==> config.mk <==
export PLATFORM = ihp-sg13g2
export DESIGN_NAME = iommu_ddtc_ctrl
export DESIGN_NICKNAME = d
export VERILOG_FILES = /design/src/rtl/iommu_ddtc_ctrl.sv
export SDC_FILE = /design/constraint.sdc
export NUM_CORES = 1
export LEC_CHECK = 0
export BUFFER_PORTS_ARGS = -buffer_cell sg13g2_buf_2
export CAP_MARGIN = 10
export CORE_AREA = 22 22 357 360
export DETAILED_ROUTE_END_ITERATION = 12
export DIE_AREA = 0 0 379 382
export GPL_ROUTABILITY_DRIVEN = 0
export RECOVER_POWER = 100
export SYNTH_ARGS = -nofsm -noshare
export SYNTH_HDL_FRONTEND = slang
export SYNTH_SLANG_ARGS = --single-unit
==> constraint.sdc <==
create_clock -name clk_i -period 2.6 [get_ports clk_i]
set_input_delay 0.26 -clock clk_i [delete_from_list [all_inputs] [get_ports clk_i]]
set_output_delay 0.26 -clock clk_i [all_outputs]
set_load 0.02 [all_outputs]
==> src/rtl/iommu_ddtc_ctrl.sv <==
// Device-context resolution sequencer: probes the DDTC, walks a single-level DDT on a miss,
// fills the DDTC and answers the requester; also turns IODIR.INVAL_DDT commands into flush pulses.
module iommu_ddtc_ctrl #(
  parameter  int DC_WORDS = 4,
  parameter  int DID_BITS = 7,
  parameter  int PA_W     = 56,
  localparam int DC_W     = DC_WORDS * 64
) (
  input  logic              clk_i,
  input  logic              rst_ni,
  input  logic              req_valid_i,
  output logic              req_ready_o,
  input  logic [23:0]       req_did_i,
  output logic              resp_valid_o,
  input  logic              resp_ready_i,
  output logic [DC_W-1:0]   resp_dc_o,
  output logic              resp_fault_o,
  output logic [11:0]       resp_cause_o,
  input  logic              inval_valid_i,
  output logic              inval_ready_o,
  input  logic              inval_dv_i,
  input  logic [23:0]       inval_did_i,
  input  logic [PA_W-1:0]   ddt_base_i,
  output logic              flush_o,
  output logic              flush_dv_o,
  output logic [23:0]       flush_did_o,
  output logic              update_o,
  output logic [23:0]       up_did_o,
  output logic [DC_W-1:0]   up_content_o,
  output logic              lookup_o,
  output logic [23:0]       lu_did_o,
  input  logic              lu_hit_i,
  input  logic [DC_W-1:0]   lu_content_i,
  output logic              mem_ar_valid_o,
  input  logic              mem_ar_ready_i,
  output logic [PA_W-1:0]   mem_ar_addr_o,
  output logic [7:0]        mem_ar_len_o,
  input  logic              mem_r_valid_i,
  output logic              mem_r_ready_o,
  input  logic [63:0]       mem_r_data_i,
  input  logic              mem_r_last_i,
  input  logic              mem_r_err_i
);

  localparam int CNT_W = $clog2(DC_WORDS + 1);

  typedef enum logic [2:0] {IDLE, LOOKUP, AR, R, UPDATE, RESP} state_e;

  state_e             state_reg, state_next;
  logic [23:0]        did_reg, did_next;
  logic [CNT_W-1:0]   cnt_reg, cnt_next;
  logic               err_reg, err_next;
  logic               fault_reg, fault_next;
  logic [11:0]        cause_reg, cause_next;
  logic [63:0]        word_reg [DC_WORDS];
  logic [DC_W-1:0]    dc_flat;
  logic               did_ok, hit_load, beat_we, short_burst, v_bit;

  assign did_ok      = (did_reg[23:DID_BITS] == '0);
  assign hit_load    = (state_reg == LOOKUP) && did_ok && lu_hit_i;
  assign beat_we     = (state_reg == R) && mem_r_valid_i && (cnt_reg < CNT_W'(DC_WORDS));
  // Counted before this beat, so the closing beat itself brings the total to cnt_reg+1.
  assign short_burst = (cnt_reg < CNT_W'(DC_WORDS - 1));
  assign v_bit       = (cnt_reg == '0) ? mem_r_data_i[0] : word_reg[0][0];

  for (genvar gi = 0; gi < DC_WORDS; gi++) begin : g_word
    always_ff @(posedge clk_i or negedge rst_ni) begin
      if (!rst_ni) begin
        word_reg[gi] <= '0;
      end else if (hit_load) begin
        word_reg[gi] <= lu_content_i[gi*64 +: 64];
      end else if (beat_we && (cnt_reg == CNT_W'(gi))) begin
        word_reg[gi] <= mem_r_data_i;
      end
    end
    assign dc_flat[gi*64 +: 64] = word_reg[gi];
  end

  always_ff @(posedge clk_i or negedge rst_ni) begin
    if (!rst_ni) begin
      state_reg <= IDLE;
      did_reg   <= '0;
      cnt_reg   <= '0;
      err_reg   <= 1'b0;
      fault_reg <= 1'b0;
      cause_reg <= '0;
    end else begin
      state_reg <= state_next;
      did_reg   <= did_next;
      cnt_reg   <= cnt_next;
      err_reg   <= err_next;
      fault_reg <= fault_next;
      cause_reg <= cause_next;
    end
  end

  always_comb begin
    state_next     = state_reg;
    did_next       = did_reg;
    cnt_next       = cnt_reg;
    err_next       = err_reg;
    fault_next     = fault_reg;
    cause_next     = cause_reg;
    req_ready_o    = 1'b0;
    inval_ready_o  = 1'b0;
    flush_o        = 1'b0;
    lookup_o       = 1'b0;
    mem_ar_valid_o = 1'b0;
    mem_r_ready_o  = 1'b0;
    update_o       = 1'b0;
    resp_valid_o   = 1'b0;
    case (state_reg)
      IDLE: begin
        inval_ready_o = 1'b1;
        req_ready_o   = !inval_valid_i;
        if (inval_valid_i) begin
          flush_o = 1'b1;
        end else if (req_valid_i) begin
          did_next   = req_did_i;
          fault_next = 1'b0;
          cause_next = '0;
          state_next = LOOKUP;
        end
      end
      LOOKUP: begin
        lookup_o = 1'b1;
        if (!did_ok) begin
          fault_next = 1'b1;
          cause_next = 12'd258;
          state_next = RESP;
        end else if (lu_hit_i) begin
          state_next = RESP;
        end else begin
          state_next = AR;
        end
      end
      AR: begin
        mem_ar_valid_o = 1'b1;
        if (mem_ar_ready_i) begin
          cnt_next   = '0;
          err_next   = 1'b0;
          state_next = R;
        end
      end
      R: begin
        mem_r_ready_o = 1'b1;
        if (mem_r_valid_i) begin
          if (beat_we) cnt_next = cnt_reg + 1'b1;
          err_next = err_reg | mem_r_err_i;
          if (mem_r_last_i) begin
            if (err_reg || mem_r_err_i || short_burst) begin
              fault_next = 1'b1;
              cause_next = 12'd257;
              state_next = RESP;
            end else if (!v_bit) begin
              fault_next = 1'b1;
              cause_next = 12'd258;
              state_next = RESP;
            end else begin
              state_next = UPDATE;
            end
          end
        end
      end
      UPDATE: begin
        update_o   = 1'b1;
        state_next = RESP;
      end
      RESP: begin
        resp_valid_o = 1'b1;
        if (resp_ready_i) state_next = IDLE;
      end
      default: state_next = IDLE;
    endcase
  end

  assign flush_dv_o    = flush_o & inval_dv_i;
  assign flush_did_o   = flush_o ? inval_did_i : '0;
  assign lu_did_o      = did_reg;
  assign up_did_o      = did_reg;
  assign up_content_o  = dc_flat;
  assign mem_ar_addr_o = ddt_base_i + PA_W'(did_reg[DID_BITS-1:0]) * PA_W'(DC_WORDS * 8);
  assign mem_ar_len_o  = 8'(DC_WORDS - 1);
  assign resp_dc_o     = fault_reg ? '0 : dc_flat;
  assign resp_fault_o  = fault_reg;
  assign resp_cause_o  = cause_reg;

endmodule

# --- Word-level counts from Yosys, hierarchy flattened ---
# Index checks and enable logic that the tools add are counted.
totals:
  register_bits: 300
  output_inout_bits: 670
  inputBits: 435
  elab_cells: 113
classes:
  bitwise: 3
  n_reduce_logical: 25
  n_mux: 54
  eq_ne: 17
  n_addsub: 2
  magnitude_cmp: 2
ops:
  columns: ["cell", "n"]
  rows:
  - ["$mux 64", 8]
  - ["$mux 256", 1]
  - ["$mux 12", 7]
  - ["$add 56x12->56", 1]
  - ["$pmux 12 s3", 1]
  - ["$mux 3", 11]
  - ["$mux 24", 1]
  - ["$mux 1", 21]
  - ["$pmux 3 s6", 1]
  - ["$logic_not 17->1", 1]
  - ["$ne 2x2->1 const B", 8]
  - ["$eq 3x2->1 const B", 4]
  - ["$reduce_bool 2->1", 5]
  - ["$logic_and 1x1->1", 8]
  - ["$reduce_and 7->1", 1]
  - ["$eq 3x1->1 const B", 2]
  - ["$eq 3x3->1 const B", 2]
  - ["$logic_not 3->1", 2]
  - ["$pmux 3 s2", 1]
  - ["$reduce_and 3->1", 2]
  - ["$reduce_and 6->1", 1]
  - ["$reduce_and 4->1", 1]
  - ["$add 3x1->3 const B", 1]
  - ["$lt 3x2->1 const B", 1]
  - ["10 further kinds", 11]

# --- Logic depth before layout (Yosys ltp) ---
# Gate-level depths: netlist (run 1).
logic_depth:
  depth_word: 7
  ltp_mapped: 10
  depth_no_buf: 5

# --- Least setup slack after synthesis (run 1) ---
# Ideal clock, no wire load.
synth_timing:
  path_kind: "register -> output"
  from: "reg did_reg[4] (netlist: lu_did_o[4])"
  to: "out mem_ar_addr_o[33]"
  arrival_time_ns: 1.284
  n_path_buf: 3
  required_time_ns: 2.340
  path_slack_ns: 1.056
  stages_incl_launch_ff: 9
  path_cell_list: "dfrbpq_1 -> buf_4 -> o21ai_1 -> a221oi_1 -> nand3_1 -> buf_4 -> buf_8 -> nor4_1 -> xor2_1"
synth_via:
  elab_chain_cells: 1
synth_lines:
  columns: ["item", "line_no", "source"]
  rows:
  - ["from (decl)", "50", "logic [23:0] did_reg, did_next;"]
  - ["from (signal assigned)", "89", "did_reg <= did_next;"]
  - ["$add 56x12->56", "182", "assign mem_ar_addr_o = ddt_base_i + PA_W'(did_reg[DID_BITS-1:0]) * PA_W'(DC_WORDS * 8);"]
  - ["to (decl)", "36", "output logic [PA_W-1:0] mem_ar_addr_o,"]
# No other way between the ends.

# --- Final worst setup path (run 1) ---
layout_timing:
  from: "reg state_reg[1]"
  to: "reg word_reg (netlist bit up_content_o[25])"
layout_via:
  elab_chain_cells: 5
  elab_cells_between_ends: 9
  classes_between: "2 x eq/ne; 1 x mux; 6 x reduce/logical"
layout_lines:
  columns: ["item", "line_no", "source"]
  rows:
  - ["from (decl)", "49", "state_e state_reg, state_next;"]
  - ["from (signal assigned)", "88", "state_reg <= state_next;"]
  - ["$eq 3x2->1", "61", "assign beat_we = (state_reg == R) && mem_r_valid_i && (cnt_reg < CNT_W'(DC_WORDS));"]
  - ["$logic_and 1x1->1 (2 in a row)", "61", null]
  - ["$logic_and 1x1->1", "72", "end else if (beat_we && (cnt_reg == CNT_W'(gi))) begin"]
  - ["$reduce_bool 2->1 (no source line)", null, null]
  - ["to (signal, indexed assignment)", "71", "word_reg[gi] <= lu_content_i[gi*64 +: 64];"]
  - ["to (signal, indexed assignment)", "73", "word_reg[gi] <= mem_r_data_i;"]
  - ["to (decl)", "55", "logic [63:0] word_reg [DC_WORDS];"]
# Parallel ways exist; a longest one is shown, timed or not.
# A chain may end at the register's enable or synchronous reset.

==> results of run 1 <==
-- layer usage --
metal   part of all wire  vias up
Metal2              0.46     7852
Metal3              0.52      254
Metal1                 -     7908
Metal4             0.019        6
Metal5           0.00025        -
-- cell families (layout without fill, tap and decap cells) --
logic type | Yosys count | count (layout)
muxes | 540 | 540
and+or+nand+nor | 436 | 436
DFF | 290 | 290
buffers and inverters | 211 | 1367
xor gates and xnor gates | 57 | 57
AOI/OAI and AO/OA | 37 | 37
other | 2 | 17
-- worst max-delay path: cells and delay by family, from the launching register on --
family,cells,cell delay [ns]
simple gates,3,1.04
flops,1,0.22
mux,2,0.33
buf+inv,2,0.62
-- synthesized netlist by cell type (3+ instances only) --
library cell  count
a22oi_1           4
nor4_1           18
nand4_1          13
o21ai_1          10
nor3_1           31
inv_1            26
nand3_1          13
mux2_1          540
and2_1           28
a21o_1            5
and4_1            3
nor3_2            3
nor2_1           19
a21oi_1          14
and3_1            3
buf_1            93
buf_2            44
buf_4            19
dfrbpq_1        290
a221oi_1          4
buf_8            29
nor4_2            4
xnor2_1          24
nor2b_1         260
xor2_1           33
nand2_1          35
-- worst paths after layout --
path | startpoint | to | slack, ns | depth (start not counted)
hold / removal | lu_content_i[201] | up_content_o[201]$_DFFE_PN0P_ | 0.16 | 2
min in group asynchronous | rst_ni | up_content_o[66]$_DFFE_PN0P_ | 0.50 | 2
setup reg to reg | state_reg[1]$_DFFE_PN0P_ | up_content_o[25]$_DFFE_PN0P_ | 0.25 | 7
max in group asynchronous | rst_ni | up_content_o[159]$_DFFE_PN0P_ | 1.24 | 5
setup / recovery | state_reg[1]$_DFFE_PN0P_ | up_content_o[25]$_DFFE_PN0P_ | 0.25 | 7
hold reg to reg | err_reg$_DFFE_PN0P_ | err_reg$_DFFE_PN0P_ | 0.31 | 2
-- per-stage QoR --
step           cell area [sq um]  std cells
2_1_floorplan              31500       1588
3_3_place_gp               41100       2694
3_5_place_dp               41100       2694
4_1_cts                    43300       2744
5_1_grt                    41900       2744
6_report                   41900       2744
-- area by class of cell --
cell class                 count  area (sq um)  share of cell area
clock buffer                  50          2270              0.0541
inverter                      26           142             0.00338
multi-input combinational   1070         15000               0.358
sequential                   290         14200               0.339
tie                           17           123             0.00294
timing repair buffer        1291         10200               0.243
-- power groups by stage --
stage | clock [W] | sequential [W] | combinational, W
after CTS | 0.00428 | 0.00690 | 0.00303
after floorplan | 0 | 0.00697 | 0.00159
after global routing | 0.00446 | 0.00693 | 0.00307
final | 0.00427 | 0.00688 | 0.00282
after detailed placement | 0 | 0.00695 | 0.00302
after global placement | 0 | 0.00694 | 0.00301
==> metrics.txt, run 1 <==
CP Cell Sequence=nor2b_1 -> nand3_1 -> nor3_1 -> buf_1 -> buf_1 -> mux2_1 -> mux2_1; Metal3 wire len=about 68000 um; worst-margin pin slew=between 0.5 and 0.6 ns; DIE AREA=roughly 140000 sq um; Metal2 usage=0.240; final setup vio count=0; number of nets still failing antenna checks after routing=0; CP max stage cell=nor3_1; Largest register FFs=around 260; Sw Pwr=between 0.003 and 0.004 W; Max H-tree Level=3; drt pass-1 iters=5; CTS Sinks=290; Leak=between 4000 and 5000 nW; core area=about 110000 sq um; fraction of layout cells with a size suffix above 1=0.180; period utilization=0.905; syn_area_per_cell=between 15 and 20 sq um; n_diodes=0; Place WS=about 0.29 ns; Synth-to-Final Area Change=33.4%; Detailed Place HPWL=114000 um; CP Max Fanout=8; relative slew slack=0.766; hold_buf cts=0; CTS Buf Count=between 40 and 50; Clock Root Buffer=buf_16; max incr delay on CP=roughly 0.53 ns; Skew-Pair Late Insertion Delay=around 0.29 ns; Max Fclk=425 MHz; IO Count=around 1.1k; Max VDD drop=6.62 mV; Power per Cell Area=approximately 330 nW/um^2; # fillers=around 7.3k; first-pass GRT wire length=between 150000 and 200000 um; total track usage=0.112; Sum Neg Setup Slack=0 ns; NumNets Final=between 3k and 4k; commonest non-fill, non-tap cell in the layout=buf_1; pins over their fanout limit=0; Die Span Y=382 um; Final Max Tran Viols=0; Synth top area share=0.452; final design utilization=0.372; PortBufs=1077; WL Metal4=2500 um; max cap viols=0; vias in the first global route=about 17k; TAP cells=0; initial antenna violation count=0; Pint=0.0104 W; Comb pwr share=0.202; count of cell types in the netlist=34; XOR/XNOR Fraction of Synth Area=0.0263; critical path class=flip-flop to flip-flop; Initial Util=0.279; status=complete, no violations; DRT iter0 DRCs=828; Compound-Gate Fraction of Synth Area=0.0122; postcts setup bufs=0; CTS tree=done; Yosys Warn Count=1; final hold vios=0; post-synthesis simple-gate area fraction=0.128; Metal2 wire length=60200 um; Mapped Cells=roughly 1.6k; cell type with the largest total area after synthesis=dfrbpq_1; RSZ-0062 raised after global routing=no; CP endpoint kind=flip-flop; Cell Area, Synth=~31000 sq um; clk_skew=between 0.01 and 0.015 ns; hold slack=0.162 ns; clock buffer depth=3; CTS clk-pin slew, worst paths=0.03 ns; power consumption=~0.014 W; Metal3 usage=0.208; crit path launch type=flip-flop; Seq/Total Area, Yosys=0.452; Main synth FF type=dfrbpq_1; Die X=about 380 um; Sw Share=0.254; Vias=approximately 16k; post-synthesis mux area share=0.312; WL/cell=about 48 um; drt via density=5.84; Tmin final=around 2.4 ns; DRC Markers=0; Area contributors post-synth=dfrbpq_1 45%, mux2_1 31%, nor2b_1 7.5%; Hold Path Class=input port to flip-flop; grt peak-use layer=Metal2; CTS-repair resized insts=0; Reg power frac=0.492; WP data arrival=approximately 2.5 ns; largest family of logic cells by synthesized area=multiplexers; synthesis-stage register bit count=a little under 300; clock network power share=0.306; Metal4 Use GR=0.00274; largest net degree at the start of global routing=9; GRT overflow=0; most frequent cells in the layout=853 x buf_1, 540 x mux2_1, 437 x buf_2; Detailed Route WL=130000 um; # rows=slightly below 90; setup ws final=between 0.2 and 0.25 ns; Req. time, crit path=about 2.8 ns
No activity file was read; power rests on OpenSTA's default activity.
==> run 2: changes to the inputs <==
==> constraint.sdc (replaced) <==
create_clock -name clk_i -period 2.6 [get_ports clk_i]
set_input_delay 0.26 -clock clk_i [delete_from_list [all_inputs] [get_ports clk_i]]
set_output_delay 0.26 -clock clk_i [all_outputs]
set_load 0.05 [all_outputs]
==> metrics.txt, run 2 (same netlist as run 1, synthesis figures left out) <==
crit path launch type=flip-flop; Initial Util=0.279; CP Cell Sequence=buf_1 -> o21ai_1 -> a221oi_1 -> nand3_1 -> buf_1 -> nor3_1 -> xor2_1 -> buf_1; RSZ-0062 raised after global routing=no; Synth-to-Final Area Change=33.5%; number of nets still failing antenna checks after routing=0; fraction of layout cells with a size suffix above 1=0.182; WP data arrival=between 2 and 2.5 ns; Sw Pwr=between 0.004 and 0.005 W; max incr delay on CP=roughly 0.35 ns; drt via density=between 5 and 6; DRC Markers=0; Skew-Pair Late Insertion Delay=between 0.2 and 0.3 ns; Vias=between 15k and 20k; Power per Cell Area=approximately 360 nW/um^2; clock network power share=0.286; Max H-tree Level=3; CP max stage cell=nand3_1; Die Span Y=382 um; postcts setup bufs=0; Comb pwr share=0.252; CTS tree=done; Max Fclk=approximately 420 MHz; Req. time, crit path=between 2 and 2.5 ns; worst-margin pin slew=0.395 ns; GRT overflow=0; TAP cells=0; hold slack=~0.16 ns; total track usage=0.112; max cap viols=0; Largest register FFs=roughly 260; NumNets Final=about 3.2k; status=complete, no violations; relative slew slack=0.842; Pint=0.0104 W; commonest non-fill, non-tap cell in the layout=buf_1; Die X=379 um; Final Max Tran Viols=0; PortBufs=approximately 1.1k; core area=between 100000 and 150000 sq um; DRT iter0 DRCs=about 890; Reg power frac=0.461; period utilization=0.906; CP endpoint kind=primary output; drt pass-1 iters=5; worst reg2reg startpoint=state_reg[0]$_DFFE_PN0P_; IO Count=between 1k and 1.5k; CTS Buf Count=46; Sum Neg Setup Slack=0 ns; clk_skew=approximately 0.018 ns; CTS clk-pin slew, worst paths=~0.030 ns; first-pass GRT wire length=about 170000 um; hold_buf cts=0; WL/cell=approximately 47 um; vias in the first global route=17.2k; CTS-repair resized insts=0; critical path class=flip-flop to primary output; Leak=roughly 4600 nW; Setup crit start=lu_did_o[4]$_DFFE_PN0P_; Sw Share=0.300; # fillers=between 7k and 8k; Max VDD drop=approximately 8.6 mV; CTS Sinks=slightly below 300; Clock Root Buffer=buf_16; largest net degree at the start of global routing=9; Detailed Place HPWL=114000 um; register area=around 14000 sq um; CP Max Fanout=8; Hold Path Class=input port to flip-flop; Tmin final=between 2 and 2.5 ns; pins over their fanout limit=0; area of the multi-input gates=roughly 15000 sq um; n_diodes=0; Detailed Route WL=130000 um; DIE AREA=145000 sq um; Most common cell on crit path=buf_1; Worst Min Path Start=lu_content_i[18]; most frequent cells in the layout=852 x buf_1, 540 x mux2_1, 441 x buf_2; final hold vios=0; # rows=89; initial antenna violation count=1; clock buffer depth=3; final setup vio count=0
## run 2: cell count changes in the layout (fill, tap and decap cells not counted), sizes merged
cell / change
buf: +4
## run 2: layout make-up
type                    instances  area share
tie cells                      17     0.00294
inverters                      26     0.00337
repair buffers               1295       0.244
flip-flops and latches        290       0.339
multi-input cells            1070       0.358
clock buffers                  50      0.0540
## run 2: worst max-delay path: cells and delay by family (launching register included)
family / cells / cell delay [ns]
buf+inv: 3 / 0.59
simple gates: 2 / 0.50
compound gates: 2 / 0.36
flops: 1 / 0.23
xor+xnor: 1 / 0.14
## run 2: metrics by stage
stage	setup slack, ns	power, W	cell area [sq um]	util	instances
2_1_floorplan	0.693	0.00952	31500	-	1588
3_3_place_gp	0.543	0.0109	41000	0.364	2698
3_5_place_dp	0.516	0.0109	41000	0.364	2698
4_1_cts	0.191	0.0152	43300	0.385	2748
5_1_grt	0.0217	0.0154	42000	0.373	2748
6_report	0.245	0.0149	42000	0.373	2748
## run 2: path summary, 6_finish.rpt
kind	endpoint	slack, ns	cells past startpoint
max	mem_ar_addr_o[35]	0.24	8
min	up_content_o[18]$_DFFE_PN0P_	0.16	2
max reg2reg	up_content_o[170]$_DFFE_PN0P_	0.28	8
min reg2reg	err_reg$_DFFE_PN0P_	0.32	2
max in group asynchronous	up_content_o[84]$_DFFE_PN0P_	1.19	5
min in group asynchronous	up_content_o[244]$_DFFE_PN0P_	0.40	1
## run 2: metal layers
metal | wire, um | up-vias | share of wire | GRT usage
Metal4 | 1850 | 6 | 0.014 | 0.00138
Metal2 | 61400 | 7891 | 0.47 | 0.244
Metal5 | 269 | - | 0.0021 | 0.000681
Metal3 | 66800 | 225 | 0.51 | 0.205
Metal1 | - | 7898 | - | -
## run 2: power by group through the flow
stage	logic, W	registers, W	clock network (W)
5_1_grt	0.00402	0.00692	0.00444
2_1_floorplan	0.00215	0.00736	0
4_1_cts	0.00399	0.00688	0.00428
3_3_place_gp	0.00396	0.00693	0
3_5_place_dp	0.00398	0.00693	0
6_report	0.00376	0.00687	0.00427
